Note: the PDK is modified. The flow below ran on IHP SG13G2 with a modified .lib file, in which the cells' delays, pin capacitances and power were randomly rescaled. The results are therefore not those of the original IHP SG13G2. The other PDK files (.lef, .gds, wire RC) are unchanged.

$ cat config.mk
export PLATFORM = ihp-sg13g2
export DESIGN_NAME = pixel_mixer
export DESIGN_NICKNAME = d
export VERILOG_FILES = /design/src/rtl/ppu_pkg.sv /design/src/rtl/palette_mux.sv /design/src/rtl/pixel_mixer.sv
export SDC_FILE = /design/constraint.sdc
export NUM_CORES = 1
export LEC_CHECK = 0
export ABC_AREA = 0
export BUFFER_PORTS_ARGS = -buffer_cell sg13g2_buf_2
export CORE_MARGIN = 18
export CORE_UTILIZATION = 44
export DETAILED_ROUTE_END_ITERATION = 6
export GPL_TIMING_DRIVEN = 0
export HOLD_SLACK_MARGIN = 0.06
export LIB_FILES = /design/modified/sg13g2_stdcell_typ_1p20V_25C.lib
export MAX_ROUTING_LAYER = Metal4
export PLACE_DENSITY = 0.73
export REMOVE_ABC_BUFFERS = 1
export SYNTH_ARGS = -nofsm -noshare
export SYNTH_HDL_FRONTEND = slang
export SYNTH_HIERARCHICAL = 1
export SYNTH_SLANG_ARGS = --single-unit
$ cat constraint.sdc
create_clock -name clk_in -period 1.5 [get_ports clk_in]
set_input_delay 0.225 -clock clk_in [delete_from_list [all_inputs] [get_ports clk_in]]
set_output_delay 0.225 -clock clk_in [all_outputs]
set_load 0.01 [all_outputs]
$ cat src/rtl/ppu_pkg.sv
// ppu_pkg: shared types and helpers for the PPU pixel pipeline
package ppu_pkg;

    localparam int LCD_WIDTH = 160;

    typedef enum logic [1:0] {IDLE, DISCARD, DRAW, DONE} mixer_state_t;

    // Two-bit shade for colour index idx within an 8-bit DMG palette
    function automatic logic [1:0] shade(input logic [7:0] pal, input logic [1:0] idx);
        return pal[{idx, 1'b0} +: 2];
    endfunction

endpackage

$ cat src/rtl/palette_mux.sv
// palette_mux: BG/OBJ priority resolution and palette lookup for one pixel
module palette_mux import ppu_pkg::*; (
    input  logic [1:0] i_bg_pixel,
    input  logic       i_bg_ena,
    input  logic       i_obj_ena,
    input  logic       i_obj_valid,
    input  logic [1:0] i_obj_pixel,
    input  logic       i_obj_palette,
    input  logic       i_obj_priority,
    input  logic [7:0] i_bgp,
    input  logic [7:0] i_obp0,
    input  logic [7:0] i_obp1,
    output logic [1:0] o_shade
);

    logic [1:0] w_bc;
    logic       w_obj_win;

    // OBJ wins when visible, unless it sits behind a non-zero BG colour
    always_comb begin
        w_bc      = i_bg_ena ? i_bg_pixel : 2'd0;
        w_obj_win = i_obj_ena & i_obj_valid & (i_obj_pixel != 2'd0) & ~(i_obj_priority & (w_bc != 2'd0));
        o_shade   = w_obj_win ? shade(i_obj_palette ? i_obp1 : i_obp0, i_obj_pixel) : shade(i_bgp, w_bc);
    end

endmodule

$ cat src/rtl/pixel_mixer.sv
// pixel_mixer: pops BG/OBJ FIFOs in lockstep, applies fine scroll and emits shaded pixels
module pixel_mixer import ppu_pkg::*; #(
    parameter int X_MAX = LCD_WIDTH
) (
    input  logic                     clk_in,
    input  logic                     rst_in,
    input  logic                     tclk_in,
    input  logic                     line_start_in,
    input  logic [7:0]               SCX_in,
    input  logic                     bg_ena_in,
    input  logic                     obj_ena_in,
    input  logic [7:0]               BGP_in,
    input  logic [7:0]               OBP0_in,
    input  logic [7:0]               OBP1_in,
    input  logic                     sprite_hit_in,
    output logic                     bg_rd_en_out,
    input  logic [1:0]               bg_pixel_in,
    input  logic                     bg_valid_in,
    output logic                     obj_rd_en_out,
    input  logic [1:0]               obj_pixel_in,
    input  logic                     obj_palette_in,
    input  logic                     obj_priority_in,
    input  logic                     obj_valid_in,
    output logic [1:0]               pixel_out,
    output logic [$clog2(X_MAX)-1:0] X_out,
    output logic                     pixel_valid_out,
    output logic                     line_done_out
);

    localparam int XW = $clog2(X_MAX);

    mixer_state_t  r_state;
    logic [2:0]    r_fine;
    logic [XW-1:0] r_x_cnt;
    logic          r_drop;
    logic          w_valid;
    logic          w_emit;
    logic          w_last;
    logic [1:0]    w_shade;
    logic          w_unused_scx;

    // Pop requests, plus dropping of a pop that was issued on the clk a line was restarted
    always_comb begin
        bg_rd_en_out  = tclk_in & ~sprite_hit_in & (r_state == DISCARD || r_state == DRAW);
        obj_rd_en_out = bg_rd_en_out & (r_state == DRAW);
        w_valid       = bg_valid_in & ~r_drop;
        w_emit        = w_valid & ~line_start_in & (r_state == DRAW);
        w_last        = r_x_cnt == XW'(X_MAX - 1);
        w_unused_scx  = ^SCX_in[7:3];
    end

    palette_mux u_palette_mux (
        .i_bg_pixel     (bg_pixel_in),
        .i_bg_ena       (bg_ena_in),
        .i_obj_ena      (obj_ena_in),
        .i_obj_valid    (obj_valid_in),
        .i_obj_pixel    (obj_pixel_in),
        .i_obj_palette  (obj_palette_in),
        .i_obj_priority (obj_priority_in),
        .i_bgp          (BGP_in),
        .i_obp0         (OBP0_in),
        .i_obp1         (OBP1_in),
        .o_shade        (w_shade)
    );

    // Line FSM, fine-scroll discard counter, X counter and registered pixel outputs
    always_ff @(posedge clk_in or negedge rst_in) begin
        if (!rst_in) begin
            r_state         <= IDLE;
            r_fine          <= 3'd0;
            r_x_cnt         <= '0;
            r_drop          <= 1'b0;
            pixel_out       <= 2'd0;
            X_out           <= '0;
            pixel_valid_out <= 1'b0;
            line_done_out   <= 1'b0;
        end else begin
            pixel_valid_out <= w_emit;
            line_done_out   <= w_emit & w_last;
            r_drop          <= line_start_in & bg_rd_en_out;
            if (w_emit) begin
                pixel_out <= w_shade;
                X_out     <= r_x_cnt;
            end
            if (line_start_in) begin
                r_state <= DISCARD;
                r_fine  <= SCX_in[2:0];
                r_x_cnt <= '0;
            end else begin
                case (r_state)
                    DISCARD: begin
                        if (w_valid && r_fine != 3'd0) r_fine <= r_fine - 3'd1;
                        if (r_fine == 3'd0 || (w_valid && r_fine == 3'd1)) r_state <= DRAW;
                    end
                    DRAW: if (w_emit) begin
                        if (w_last) r_state <= DONE;
                        else r_x_cnt <= r_x_cnt + 1'b1;
                    end
                    DONE:    r_state <= IDLE;
                    default: ;
                endcase
            end
        end
    end

endmodule
$ cat ihp-sg13g2_excerpts/config.mk
# Some lines of ihp-sg13g2/config.mk
# A value set with ?= is a default, which the design's own settings replace.
export DONT_USE_CELLS += \
sg13g2_lgcp_1 \
sg13g2_sighold \
sg13g2_slgcp_1 \
sg13g2_dfrbp_2
export CORE_MARGIN ?= 17.5
export PLACE_DENSITY ?= 0.65
export MIN_ROUTING_LAYER    ?= Metal2
export MAX_ROUTING_LAYER    ?= Metal5
$ cat ihp-sg13g2_excerpts/tech.lef
# Some lines of ihp-sg13g2/lef/sg13g2_tech.lef
LAYER Metal1
  TYPE ROUTING ;
  DIRECTION HORIZONTAL ;
  PITCH 0.42 ;
  WIDTH 0.16 ;
END Metal1
LAYER Metal2
  TYPE ROUTING ;
  DIRECTION VERTICAL ;
  PITCH 0.48 ;
  WIDTH 0.20 ;
END Metal2
LAYER Metal3
  TYPE ROUTING ;
  DIRECTION HORIZONTAL ;
  PITCH 0.42 ;
  WIDTH 0.20 ;
END Metal3
LAYER Metal4
  TYPE ROUTING ;
  DIRECTION VERTICAL ;
  PITCH 0.48 ;
  WIDTH 0.20 ;
END Metal4
LAYER Metal5
  TYPE ROUTING ;
  DIRECTION HORIZONTAL ;
  PITCH 0.42 ;
  WIDTH 0.20 ;
END Metal5
# Some lines of ihp-sg13g2/lef/sg13g2_stdcell.lef
SITE CoreSite
  CLASS CORE ;
  SIZE 0.48 BY 3.78 ;
END CoreSite
$ cat ihp-sg13g2_excerpts/setRC.tcl
# Some lines of ihp-sg13g2/setRC.tcl
# kohm/um and pF/um, for estimates until the routed wires are extracted.
set_layer_rc -layer Metal2 -resistance 2.53519E-03 -capacitance 1.69121E-04
set_layer_rc -layer Metal3 -resistance 1.54329E-03 -capacitance 1.82832E-04
set_layer_rc -layer Metal4 -resistance 6.31424E-04 -capacitance 1.66454E-04
set_layer_rc -layer Metal5 -resistance 6.84051E-04 -capacitance 8.57431E-05
set_wire_rc -signal -resistance 2.07259E-03 -capacitance 1.73072E-04
set_wire_rc -clock -resistance 2.48603E-03 -capacitance 1.44812E-04
$ cat ihp-sg13g2_excerpts/modified/cells.lib
/* Modified .lib (not the original IHP SG13G2 values) */
/* An excerpt, not the whole library; the values are the modified ones that the flow read. It holds,
   for a selection of cell families, the type with the most total area after synthesis of run 1.
   Some cells of the worst setup path after layout of run 1 are included. Delay tables are given for
   some arcs of that path, cut to the rows and columns near its slews and loads. Of an arc's
   conditions, only those that set its delay on the path are kept. Further tables are examples, with
   their first few index points only. Other cells, attributes and tables are omitted. */
/* /design/modified/sg13g2_stdcell_typ_1p20V_25C.lib (modified) */
library (sg13g2_stdcell_typ_1p20V_25C) {
  delay_model : table_lookup;
  capacitive_load_unit (1,pf);
  leakage_power_unit : "1pW";
  time_unit : "1ns";
  voltage_unit : "1V";
  nom_voltage : 1.2;
  power_lut_template (POWER_7x7ds1) {
    variable_1 : input_transition_time;
    variable_2 : total_output_net_capacitance;
  }
  lu_table_template (TIMING_DELAY_7x7ds1) {
    variable_1 : input_net_transition;
    variable_2 : total_output_net_capacitance;
  }
  power_lut_template (passive_POWER_7x1ds1) {
    variable_1 : input_transition_time;
  }
  cell (sg13g2_a21oi_1) {
    area : 9.072;
    cell_leakage_power : 89.2921;
    pin (Y) {
      direction : "output";
      function : "!((A1*A2)+B1)";
      max_capacitance : 0.3;
      timing () {
        related_pin : "A1";
        timing_sense : negative_unate;
        timing_type : combinational;
        cell_rise (TIMING_DELAY_7x7ds1) {
          index_1 ("0.0186, 0.0966");
          index_2 ("0.001, 0.0234");
          values ( \
            "0.0516012, 0.196573", \
            "0.0799126, 0.232278" \
          );
        }
      }
      internal_power () {
        related_pin : "B1";
        rise_power (POWER_7x7ds1) {
          index_1 ("0.0186, 0.0966, 0.174");
          index_2 ("0.001, 0.0234, 0.039");
          values ( \
            "0.00313079, 0.00375545, 0.00369782", \
            "0.0030478, 0.00340801, 0.00347507", \
            "0.00326279, 0.00330114, 0.00338421" \
          );
        }
      }
    }
    pin (A1) {
      direction : "input";
      capacitance : 0.00213988;
      rise_capacitance : 0.00212;
      fall_capacitance : 0.00215976;
    }
    pin (A2) {
      direction : "input";
      capacitance : 0.00216514;
      rise_capacitance : 0.00219803;
      fall_capacitance : 0.00213224;
    }
    pin (B1) {
      direction : "input";
      capacitance : 0.00204359;
      rise_capacitance : 0.00209365;
      fall_capacitance : 0.00199353;
    }
  }
  cell (sg13g2_and2_1) {
    area : 9.072;
    cell_leakage_power : 187.15;
    pin (X) {
      direction : "output";
      function : "(A*B)";
      max_capacitance : 0.3;
      timing () {
        related_pin : "A";
        timing_sense : positive_unate;
        timing_type : combinational;
        cell_rise (TIMING_DELAY_7x7ds1) {
          index_1 ("0.0186, 0.0966");
          index_2 ("0.001, 0.0234, 0.039");
          values ( \
            "0.0570158, 0.116171, 0.153755", \
            "0.084699, 0.144691, 0.18221" \
          );
        }
      }
    }
    pin (A) {
      direction : "input";
      capacitance : 0.00231373;
      rise_capacitance : 0.00231538;
      fall_capacitance : 0.00231207;
    }
    pin (B) {
      direction : "input";
      capacitance : 0.00230787;
      rise_capacitance : 0.00235644;
      fall_capacitance : 0.00225929;
    }
  }
  cell (sg13g2_buf_4) {
    area : 14.5152;
    cell_leakage_power : 347.475;
    pin (X) {
      direction : "output";
      function : "A";
      max_capacitance : 1.2;
      timing () {
        related_pin : "A";
        timing_sense : positive_unate;
        timing_type : combinational;
        cell_fall (TIMING_DELAY_7x7ds1) {
          index_1 ("0.0186, 0.0966, 0.174");
          index_2 ("0.001, 0.0936, 0.156");
          values ( \
            "0.092418, 0.187436, 0.239847", \
            "0.147771, 0.244281, 0.296925", \
            "0.184297, 0.283895, 0.336491" \
          );
        }
      }
    }
    pin (A) {
      direction : "input";
      capacitance : 0.00370215;
      rise_capacitance : 0.0038592;
      fall_capacitance : 0.00354511;
    }
  }
  cell (sg13g2_dfrbpq_1) {
    area : 48.9888;
    cell_leakage_power : 571.778;
    pin (Q) {
      direction : "output";
      function : "IQ";
      max_capacitance : 0.3;
      timing () {
        related_pin : "CLK";
        timing_sense : non_unate;
        timing_type : rising_edge;
        cell_rise (TIMING_DELAY_7x7ds1) {
          index_1 ("0.0186, 0.0966, 0.174");
          index_2 ("0.001, 0.0234");
          values ( \
            "0.19539, 0.276945", \
            "0.242354, 0.324627", \
            "0.27444, 0.356563" \
          );
        }
      }
    }
    pin (CLK) {
      direction : "input";
      capacitance : 0.00210496;
      rise_capacitance : 0.00225671;
      fall_capacitance : 0.00192791;
      internal_power () {
        rise_power (passive_POWER_7x1ds1) {
          index_1 ("0.0186, 0.0966");
          values ( \
            "0.00972118, 0.00938124" \
          );
        }
      }
    }
    pin (D) {
      direction : "input";
      capacitance : 0.00107891;
      rise_capacitance : 0.00107124;
      fall_capacitance : 0.00108659;
    }
    pin (RESET_B) {
      direction : "input";
      capacitance : 0.00386586;
      rise_capacitance : 0.00387341;
      fall_capacitance : 0.00385957;
    }
    ff (IQ,IQN) {
      clear : "RESET_B'";
      clocked_on : "CLK";
      next_state : "D";
    }
  }
  cell (sg13g2_inv_1) {
    area : 5.4432;
    cell_leakage_power : 57.3329;
    pin (Y) {
      direction : "output";
      function : "!(A)";
      max_capacitance : 0.3;
    }
    pin (A) {
      direction : "input";
      capacitance : 0.00263805;
      rise_capacitance : 0.00268566;
      fall_capacitance : 0.00259045;
    }
  }
  cell (sg13g2_inv_4) {
    area : 10.8864;
    pin (Y) {
      direction : "output";
      function : "!(A)";
      max_capacitance : 1.2;
      timing () {
        related_pin : "A";
        timing_sense : negative_unate;
        timing_type : combinational;
        cell_rise (TIMING_DELAY_7x7ds1) {
          index_1 ("0.0186, 0.0966, 0.174");
          index_2 ("0.001, 0.0936, 0.156");
          values ( \
            "0.0187152, 0.0945388, 0.143154", \
            "0.0347939, 0.142043, 0.192539", \
            "0.0425274, 0.179581, 0.236146" \
          );
        }
      }
    }
    pin (A) {
      direction : "input";
      capacitance : 0.0103234;
      rise_capacitance : 0.0105085;
      fall_capacitance : 0.0101382;
    }
  }
  cell (sg13g2_mux2_1) {
    area : 18.144;
    cell_leakage_power : 288.217;
    pin (X) {
      direction : "output";
      function : "(!S*A0)+(S*A1)";
      max_capacitance : 0.3;
      timing () {
        related_pin : "S";
        timing_sense : negative_unate;
        timing_type : combinational;
        when : "(A0 * !A1)";
        cell_rise (TIMING_DELAY_7x7ds1) {
          index_1 ("0.0966, 0.174");
          index_2 ("0.001, 0.0234");
          values ( \
            "0.195011, 0.285854", \
            "0.222141, 0.31295" \
          );
        }
      }
      internal_power () {
        related_pin : "S";
        rise_power (POWER_7x7ds1) {
          index_1 ("0.0186, 0.0966, 0.174");
          index_2 ("0.001, 0.0234");
          values ( \
            "0.0119813, 0.0124837", \
            "0.0118608, 0.0123377", \
            "0.0118196, 0.012203" \
          );
        }
      }
    }
    pin (A0) {
      direction : "input";
      capacitance : 0.002002;
      rise_capacitance : 0.00203257;
      fall_capacitance : 0.00197142;
    }
    pin (A1) {
      direction : "input";
      capacitance : 0.00207692;
      rise_capacitance : 0.00210737;
      fall_capacitance : 0.00204647;
    }
    pin (S) {
      direction : "input";
      capacitance : 0.00363622;
      rise_capacitance : 0.00366954;
      fall_capacitance : 0.0036029;
    }
  }
  cell (sg13g2_nand2_1) {
    area : 7.2576;
    cell_leakage_power : 77.9958;
    pin (Y) {
      direction : "output";
      function : "!(A*B)";
      max_capacitance : 0.3;
    }
    pin (A) {
      direction : "input";
      capacitance : 0.00230874;
      rise_capacitance : 0.00234211;
      fall_capacitance : 0.00227538;
    }
    pin (B) {
      direction : "input";
      capacitance : 0.0023825;
      rise_capacitance : 0.00247682;
      fall_capacitance : 0.00228816;
    }
  }
  cell (sg13g2_nand4_1) {
    area : 10.8864;
    pin (Y) {
      direction : "output";
      function : "!(A*B*C*D)";
      max_capacitance : 0.3;
      timing () {
        related_pin : "B";
        timing_sense : negative_unate;
        timing_type : combinational;
        cell_fall (TIMING_DELAY_7x7ds1) {
          index_1 ("0.0186, 0.0966");
          index_2 ("0.001, 0.0234");
          values ( \
            "0.108971, 0.381273", \
            "0.14857, 0.430274" \
          );
        }
      }
    }
    pin (A) {
      direction : "input";
      capacitance : 0.00229682;
      rise_capacitance : 0.00232198;
      fall_capacitance : 0.00227166;
    }
    pin (B) {
      direction : "input";
      capacitance : 0.00240827;
      rise_capacitance : 0.00248558;
      fall_capacitance : 0.00233095;
    }
    pin (C) {
      direction : "input";
      capacitance : 0.00242326;
      rise_capacitance : 0.00251074;
      fall_capacitance : 0.00233578;
    }
    pin (D) {
      direction : "input";
      capacitance : 0.00239947;
      rise_capacitance : 0.00249702;
      fall_capacitance : 0.00230194;
    }
  }
  cell (sg13g2_nor2b_2) {
    area : 12.7008;
    pin (Y) {
      direction : "output";
      function : "!(A+!B_N)";
      max_capacitance : 0.6;
      timing () {
        related_pin : "B_N";
        timing_sense : positive_unate;
        timing_type : combinational;
        cell_rise (TIMING_DELAY_7x7ds1) {
          index_1 ("0.0186, 0.0966");
          index_2 ("0.001, 0.0468");
          values ( \
            "0.064417, 0.175465", \
            "0.0955989, 0.206744" \
          );
        }
      }
    }
    pin (A) {
      direction : "input";
      capacitance : 0.00567165;
      rise_capacitance : 0.00582798;
      fall_capacitance : 0.00551533;
    }
    pin (B_N) {
      direction : "input";
      capacitance : 0.00268047;
      rise_capacitance : 0.00272502;
      fall_capacitance : 0.00263592;
    }
  }
  cell (sg13g2_nor3_1) {
    area : 9.072;
    cell_leakage_power : 96.9858;
    pin (Y) {
      direction : "output";
      function : "!(A+B+C)";
      max_capacitance : 0.3;
    }
    pin (A) {
      direction : "input";
      capacitance : 0.00301098;
      rise_capacitance : 0.00297013;
      fall_capacitance : 0.00305182;
    }
    pin (B) {
      direction : "input";
      capacitance : 0.00302226;
      rise_capacitance : 0.00301265;
      fall_capacitance : 0.00303188;
    }
    pin (C) {
      direction : "input";
      capacitance : 0.00289876;
      rise_capacitance : 0.00297618;
      fall_capacitance : 0.00282134;
    }
  }
  cell (sg13g2_o21ai_1) {
    area : 9.072;
    cell_leakage_power : 115.242;
    pin (Y) {
      direction : "output";
      function : "!((A1+A2)*B1)";
      max_capacitance : 0.3;
      timing () {
        related_pin : "A1";
        timing_sense : negative_unate;
        timing_type : combinational;
        cell_rise (TIMING_DELAY_7x7ds1) {
          index_1 ("0.0186, 0.0966, 0.174");
          index_2 ("0.001, 0.0234, 0.039");
          values ( \
            "0.082215, 0.275061, 0.40711", \
            "0.117278, 0.314919, 0.447317", \
            "0.140077, 0.349031, 0.481913" \
          );
        }
      }
    }
    pin (A1) {
      direction : "input";
      capacitance : 0.00296696;
      rise_capacitance : 0.00304848;
      fall_capacitance : 0.00288545;
    }
    pin (A2) {
      direction : "input";
      capacitance : 0.00293973;
      rise_capacitance : 0.00310424;
      fall_capacitance : 0.00277522;
    }
    pin (B1) {
      direction : "input";
      capacitance : 0.00282447;
      rise_capacitance : 0.00290367;
      fall_capacitance : 0.00274528;
    }
  }
  cell (sg13g2_or3_1) {
    area : 12.7008;
    cell_leakage_power : 136.554;
    pin (X) {
      direction : "output";
      function : "(A+B+C)";
      max_capacitance : 0.3;
      timing () {
        related_pin : "A";
        timing_sense : positive_unate;
        timing_type : combinational;
        cell_rise (TIMING_DELAY_7x7ds1) {
          index_1 ("0.0186, 0.0966");
          index_2 ("0.001, 0.0234, 0.039");
          values ( \
            "0.0729487, 0.149383, 0.198775", \
            "0.119149, 0.196029, 0.245376" \
          );
        }
      }
    }
    pin (A) {
      direction : "input";
      capacitance : 0.00272394;
      rise_capacitance : 0.00273505;
      fall_capacitance : 0.00271284;
    }
    pin (B) {
      direction : "input";
      capacitance : 0.00265401;
      rise_capacitance : 0.0026926;
      fall_capacitance : 0.00261542;
    }
    pin (C) {
      direction : "input";
      capacitance : 0.00252323;
      rise_capacitance : 0.00262436;
      fall_capacitance : 0.00242212;
    }
  }
}
The following results are with the modified .lib, not the original.
# Use of the excerpt's cells after synthesis of run 1

Instances and area:

| cell                          | count | area of all instances (µm²) |
|---|---|---|
| dfrbpq_1                      | 26    | 1,273.7 |
| mux2_1                        | 17    | 308.4 |
| a21oi_1                       | 9     | 81.6 |
| and2_1                        | 9     | 81.6 |
| o21ai_1                       | 9     | 81.6 |
| nand2_1                       | 10    | 72.6 |
| nor3_1                        | 6     | 54.4 |
| inv_1                         | 6     | 32.7 |
| nand4_1                       | 3     | 32.7 |
| nor2b_2                       | 2     | 25.4 |
| or3_1                         | 2     | 25.4 |
| inv_4                         | 2     | 21.8 |
| buf_4                         | 1     | 14.5 |
| types not in the excerpt (15) | 39    | 518.9 |
| total                         | 141   | 2,625.4 |

# Slew, load and delay along the final worst setup path of run 1

With extracted wires. A load is pins plus wire; the timer also models wire resistance, so a delay can differ from the table's value at that load.

Path kind: flip-flop to flip-flop
Launch clock arrival: 0.2979 ns

Arcs:

| cell     | arc      | edge in and out | wire delay to the input (ns) | slew at the input (ns) | load (pF) | cell delay (ns) | output arrival (ns) |
|---|---|---|---|---|---|---|---|
| dfrbpq_1 | CLK to Q | rise to rise    | 0.0000                       | 0.0645                 | 0.0112    | 0.2603          | 0.5583 |
| nor2b_2  | B_N to Y | rise to rise    | 0.0000                       | 0.0683                 | 0.0149    | 0.1178          | 0.6762 |
| nand3_1  | B to Y   | rise to fall    | 0.0001                       | 0.0702                 | 0.0086    | 0.1807          | 0.8570 |
| buf_4    | A to X   | fall to fall    | 0.0000                       | 0.1545                 | 0.0498    | 0.2264          | 1.0834 |
| inv_4    | A to Y   | fall to rise    | 0.0012                       | 0.0815                 | 0.0292    | 0.0625          | 1.1471 |
| nand4_1  | B to Y   | rise to fall    | 0.0001                       | 0.0516                 | 0.0048    | 0.1720          | 1.3192 |
| mux2_1   | S to X   | fall to rise    | 0.0000                       | 0.1594                 | 0.0016    | 0.2194          | 1.5386 |

Arrival time: 1.5386 ns
Required time: 1.6564 ns
Slack: 0.1178 ns

The following results are with the modified .lib, not the original.
==> flow_summary.yaml, run 1 <==
power_and_ir_drop:
  p_leak_nw: 194
  vdd_ir_drop_max_v: 0.00149
  p_per_area_mw_per_mm2: 422
route:
  postRouteAntennaNets: 0
  first_pass_iters: 4
  metal3_wirelength_um: 2330
  vias: 1284
  drc: 0
  metal2Wirelength_um: 3030
  dr_wl_metal4_um: 128
  vias_per_cell: 6.14
  wl_um: 5490
  routed.top_layer: "Metal4"
  wl_per_cell_um: 26.3
  drtIter0Drc: 103
global_routing:
  gr-total-overflow: 0
  antenna_found_initial: 0
  grt_pass1_vias: 1357
  grt_pass1_wl_um: 8590
  grt_start_max_net_pins: 9
  grt.total_usage_pct: 8.47
logic_synthesis:
  synth_seq_cells: 26
  synth_cell_types: 28
  synth_area_leader_cell: "dfrbpq_1"
  synth_area_per_cell_sq_um: 18.6
  synth.cell_area_sq_mm: 0.00263
  yosys_warnings: 4
  yosys.area_share.simple_pct: 22.2
  yosysTopAreaCellShare_pct: 48.5
  synth-xor-area-share_pct: 0
  synth-compound-area-share_pct: 8.85
  ys_seq_area_share_pct: 48.5
  synth_comb_area_leader: "simple AND/OR/NAND/NOR gates"
  synthMuxAreaShare_pct: 17.6
  synthCells: 141
  synthTopCellsByArea: "dfrbpq_1, mux2_1, mux4_1"
sta:
  hold_ws_ps: 161
  maxSlewViolCount: 0
  rsz0062_at_grt: "no"
  fin_worst_skew_ps: 3.96
  fin_crit_sh_pct: 92.1
  maxSlewHeadroom_pct: 88.3
  setup_viol: 0
  hold_viol: 0
  fmax_ghz: 0.723
  layout_setup_ws_ps: 118
  worstMarginPinSlew_ps: 294
  drv_fanout: 0
  period_needed_ps: 1380
layout:
  final_util_pct: 56.1
  area_delta_synth_final_pct: 24.0
  final_nets: 256
  fin_area_sq_mm: 0.00326
  drive_gt1_share_pct: 31.6
  num-fill-cells: 317
  diodes: 0
die:
  core_area_sq_mm: 0.00581
  dieHeight_um: 113
  die_x_um: 113
  n_tap_cell: 0
  initial_core_util_pct: 45.2
  dieArea_sq_mm: 0.0128
  top_level_ports: 61
  num_rows: 20
clocking:
  clkTransAtPathRegs_ps: 60
  clock_path_buffers: 2
  cts_made_buffers: 5
  cts_sinks: 26
  cts_root_buffer: "buf_4"
  cts_tree: "done"
  cts_hold_buf: 0
  cts_setup_buffers: 0
  htree_levels: 2
  clk_latency_ps: 300
place:
  dpl_worst_slack_ps: -257
  place_area_sq_mm: 0.00316
  place_congestion: 0.797
  portBuffers: 55
  dp_hpwl_um: 4520
setup_path:
  worstSetupPathType: "register to register"
  crit_arrival_ps: 1540
  cp_max_fo: 8
  cp_data_required_time_ps: 1660
  start_kind: "register"
  cp-end-kind: "register"
outcome:
  status: "completed"
worst_hold_path:
  min_path_type: "input port to register"
job:
  max_cap_viol_count: 0
==> report_power, final <==
part / switching (mW) / internal (mW) / total (mW)
Sequential: 0.0154 / 0.856 / 0.872
Clock: 0.126 / 0.173 / 0.299
Combinational: 0.0687 / 0.135 / 0.204
Total: 0.211 / 1.16 / 1.37
==> layout by cell type, fill, tap and decap left out, types with 4 or more instances in the layout <==
cell type / netlist / routed
a21oi_1: 9 / 9
and2_1: 9 / 9
buf_1: 1 / 9
buf_2: 0 / 55
buf_4: 1 / 6
dfrbpq_1: 26 / 26
inv_1: 6 / 6
mux2_1: 17 / 17
mux4_1: 4 / 4
nand2_1: 10 / 10
nand2b_1: 5 / 5
nor2_1: 7 / 7
nor2b_1: 5 / 5
nor3_1: 6 / 6
o21ai_1: 9 / 9
==> final cells by class <==
type	count	area, sq um	share of cell area [%]
clock buffers	7	87.1	2.68
inverters	8	54.4	1.67
repair buffers	63	564	17.3
flip-flops and latches	26	1270	39.1
multi-input cells	105	1280	39.2
==> routing by layer <==
layer	up-vias	global-route usage (%)
Metal1	670	-
Metal2	581	16.0
Metal3	33	9.06
Metal4	0	0.152
Metal5	-	-
==> cell families (layout without fill, tap and decap cells) <==
logic type	count (synthesis)	count (layout)
AOI/OAI and AO/OA	23	23
buffers and inverters	10	78
DFF	26	26
muxes	21	21
and+or+nand+nor	61	61
==> sequential cells by signal (all words and copies together), names as in the netlist <==
signal,count
line_done_out,1
r_drop,1
r_x_cnt,8
pixel_valid_out,1
pixel_out,2
r_fine,3
X_out,8
r_state,2
==> worst paths after layout <==
path	startpoint	endpoint	depth (start not counted)	slack, ps
worst max-delay path	r_state[1]$_DFFE_PN0P_	r_x_cnt[5]$_DFFE_PN0P_	6	120
worst min-delay path	SCX_in[2]	r_fine[2]$_DFFE_PN0P_	3	160
worst max register to register	r_state[1]$_DFFE_PN0P_	r_x_cnt[5]$_DFFE_PN0P_	6	120
worst min register to register	X_out[3]$_DFFE_PN0P_	X_out[3]$_DFFE_PN0P_	2	390
max in group asynchronous	rst_in	pixel_out[0]$_DFFE_PN0P_	3	690
min in group asynchronous	rst_in	r_x_cnt[1]$_DFFE_PN0P_	2	410
==> synthesized netlist by cell type <==
cell / number
or2_1: 1
and3_1: 2
nor2_1: 7
nand4_1: 3
nor4_1: 1
nor3_1: 6
and4_1: 3
nand3b_1: 1
nand2b_2: 1
nand2_1: 10
mux4_1: 4
dfrbpq_1: 26
nand3_1: 2
or3_1: 2
buf_4: 1
a21o_1: 2
o21ai_1: 9
nor2b_1: 5
nand2b_1: 5
or4_1: 1
inv_4: 2
inv_1: 6
and2_1: 9
nor2b_2: 2
buf_1: 1
mux2_1: 17
a21oi_1: 9
a221oi_1: 3
==> timing repair <==
action / CTS / global route
resized for setup: 0 / 2
hold endpoints to repair: 0 / 0
endpoints found under the setup margin: 0 / 1
==> worst max-delay path: stages (launching register included) <==
cell	delay (ps)
dfrbpq_1	260
nor2b_2	120
nand3_1	180
buf_4	230
inv_4	60
nand4_1	170
mux2_1	220
==> stage by stage <==
step | cells | total power, mW | setup TNS [ps]
global route | 209 | 1.42 | 0
finish | 209 | 1.37 | 0
floorplan | 139 | 0.996 | 0
global placement | 194 | 1.08 | -3860
detailed placement | 202 | 1.09 | -721
CTS | 209 | 1.38 | 0
Power figures use the tool's default switching activity.
==> run 2, diff against run 1 <==
--- a/config.mk
+++ b/config.mk
@@ -5,16 +5,15 @@
 export SDC_FILE = /design/constraint.sdc
 export NUM_CORES = 1
 export LEC_CHECK = 0
-export ABC_AREA = 0
-export BUFFER_PORTS_ARGS = -buffer_cell sg13g2_buf_2
-export CORE_MARGIN = 18
+export ABC_AREA = 1
+export CORE_MARGIN = 20
 export CORE_UTILIZATION = 44
 export DETAILED_ROUTE_END_ITERATION = 6
+export DONT_BUFFER_PORTS = 1
 export GPL_TIMING_DRIVEN = 0
 export HOLD_SLACK_MARGIN = 0.06
 export LIB_FILES = /design/modified/sg13g2_stdcell_typ_1p20V_25C.lib
 export MAX_ROUTING_LAYER = Metal4
-export PLACE_DENSITY = 0.73
 export REMOVE_ABC_BUFFERS = 1
 export SYNTH_ARGS = -nofsm -noshare
 export SYNTH_HDL_FRONTEND = slang
The following results are with the modified .lib, not the original.
==> flow_summary.yaml, run 2 <==
place:
  portBuffers: 0
  place_congestion: 0.641
  post-place-cells: 205
  dp_hpwl_um: 3870
sta:
  hold_ws_ps: 75.8
  fmax_ghz: 0.761
  tns_ps: 0
  maxSlewHeadroom_pct: 88.7
  setup_viol: 0
  rsz0062_at_grt: "no"
  fin_worst_skew_ps: 6.85
  period_needed_ps: 1310
  drv_fanout: 0
  fin_crit_sh_pct: 87.6
  maxSlewViolCount: 0
  hold_viol: 0
  worstMarginPinSlew_ps: 284
die:
  num_rows: 20
  dieArea_sq_mm: 0.0144
  die_x_um: 120
  n_tap_cell: 0
  core_area_sq_mm: 0.00602
  dieHeight_um: 120
  top_level_ports: 61
  initial_core_util_pct: 46.6
global_routing:
  grt_start_max_net_pins: 27
  antenna_found_initial: 0
  grt_pass1_vias: 1250
  gr-total-overflow: 0
  grt_pass1_wl_um: 7680
  grt.total_usage_pct: 6.83
route:
  metal3_wirelength_um: 2100
  drtIter0Drc: 16
  metal2Wirelength_um: 2900
  wl_per_cell_um: 22.4
  dr_wl_metal4_um: 15
  vias_per_cell: 5.47
  wl_um: 5020
  postRouteAntennaNets: 0
  vias: 1225
  drc: 0
  first_pass_iters: 4
clocking:
  cts_setup_buffers: 0
  cts_made_buffers: 5
  clk_latency_ps: 290
  cts_tree: "done"
  clkTransAtPathRegs_ps: 70
  clock_path_buffers: 2
  cts_root_buffer: "buf_4"
  cts_sinks: 26
  htree_levels: 2
layout:
  drive_gt1_share_pct: 8.48
  final_common_cell: "nor2_1"
  multi_input_area_sq_mm: 0.00125
  area_delta_synth_final_pct: 6.20
  final_cell_mix: "nor2_1, nor3_1, inv_1, dfrbpq_1"
  reg_top3: "X_out (8), r_x_cnt (8), r_fine (3)"
  instances_no_fill: 224
  final_util_pct: 49.5
  final_nets: 271
  register_area_sq_mm: 0.00127
  num-fill-cells: 360
  diodes: 0
power_and_ir_drop:
  p_per_area_mw_per_mm2: 515
  p_leak_nw: 219
  vdd_ir_drop_max_v: 0.00265
setup_path:
  r2r_cells: 9
  startpoint: "r_state[1]$_DFFE_PN0P_"
  crit_arrival_ps: 1450
  rr_startpoint: "r_state[1]$_DFFE_PN0P_"
  worstSetupPathType: "register to register"
  cp_max_fo: 8
  start_kind: "register"
  r2r_end: "r_x_cnt[2]$_DFFE_PN0P_"
  cp_data_required_time_ps: 1640
  reg2reg_slack_ps: 190
  cp-end-kind: "register"
worst_hold_path:
  min_path_type: "input port to register"
  min_from: "SCX_in[1]"
  hold_end: "r_fine[1]$_DFFE_PN0P_"
  holdPathStages: 2
logic_synthesis:
  synthTopCellsByArea: "dfrbpq_1, nor2_1, nor3_1"
  synth.cell_area_sq_mm: 0.00281
  synth_cell_types: 25
  yosys_warnings: 4
  synth_seq_cells: 26
  ys_seq_area_share_pct: 45.3
  synth_common_cells: "nor2_1, nor3_1, inv_1, dfrbpq_1, a21oi_1"
  ys.flop_type: "dfrbpq_1"
  synth.most_common_cell: "nor2_1"
  synth_area_per_cell_sq_um: 13.6
  synth_area_leader_cell: "dfrbpq_1"
  yosysTopAreaCellShare_pct: 45.3
  synthCells: 206
job:
  max_cap_viol_count: 0
outcome:
  status: "completed"
==> run 2: cell count changes after synthesis, moves of 4 or more <==
cell | before | now
mux2_1 | 17 | 4
inv_1 | 6 | 27
nor2_1 | 7 | 66
nor3_1 | 6 | 34
and2_1 | 9 | 2
mux4_1 | 4 | 0
o21ai_1 | 9 | 1
nand2b_1 | 5 | 0
nor2_2 | 0 | 5
==> run 2: final cells by class <==
class | count | share of cell area, %
inverters | 32 | 6.87
flip-flops and latches | 26 | 42.7
repair buffers | 15 | 5.47
multi-input cells | 144 | 42.0
clock buffers | 7 | 2.92
==> run 2: kinds of logic (layout without fill, tap and decap cells) <==
family / after synthesis / after routing / share of synthesized area (%)
AOI/OAI and AO/OA: 14 / 14 / 4.71
xor gates and xnor gates: 1 / 1 / 0.517
buffers and inverters: 36 / 54 / 10.0
DFF: 26 / 26 / 45.3
muxes: 4 / 4 / 2.58
and+or+nand+nor: 125 / 125 / 36.8
==> run 2: per-stage QoR <==
stage	cell area, sq um	setup slack (ps)	power, mW
6_report	2980	186	1.53
5_1_grt	2980	9.42	1.61
4_1_cts	2890	0.430	1.55
3_5_place_dp	2750	216	1.24
3_3_place_gp	2730	218	1.23
2_1_floorplan	2730	397	1.19
==> run 2: report_power, final <==
part / switching, mW / internal, mW
Clock: 0.123 / 0.173
Sequential: 0.0768 / 0.961
Combinational: 0.0917 / 0.110
Total: 0.291 / 1.24
==> run 2: routing by layer <==
metal   share of wire [%]  global-route usage, %
Metal2                 58                   12.8
Metal3                 42                   7.49
Metal4               0.30                      0
Metal5                  0                      -
==> run 2: what timing repair did <==
action	4_1_cts	5_1_grt
endpoints found under the hold margin	37	2
gates resized for setup	0	0
hold buffers	3	3
==> run 2: worst max-delay path, stage by stage, from the launching register on <==
cell and delay (ps):
dfrbpq_1 310, inv_4 50, nor3_2 70, nand2_2 90
buf_1 240, nor2_1 90, inv_1 80, nor3_1 130
nor2_1 50, nor3_1 50
==> run 2: how the worst max path moves through the flow <==
stage | to | slack (ps)
floorplan | r_x_cnt[2]$_DFFE_PN0P_ | 400
finish | r_x_cnt[2]$_DFFE_PN0P_ | 190
detailed placement | r_x_cnt[2]$_DFFE_PN0P_ | 220
global route | r_x_cnt[2]$_DFFE_PN0P_ | 9
CTS | X_out[4]$_DFFE_PN0P_ | 0.4
global placement | r_x_cnt[2]$_DFFE_PN0P_ | 220
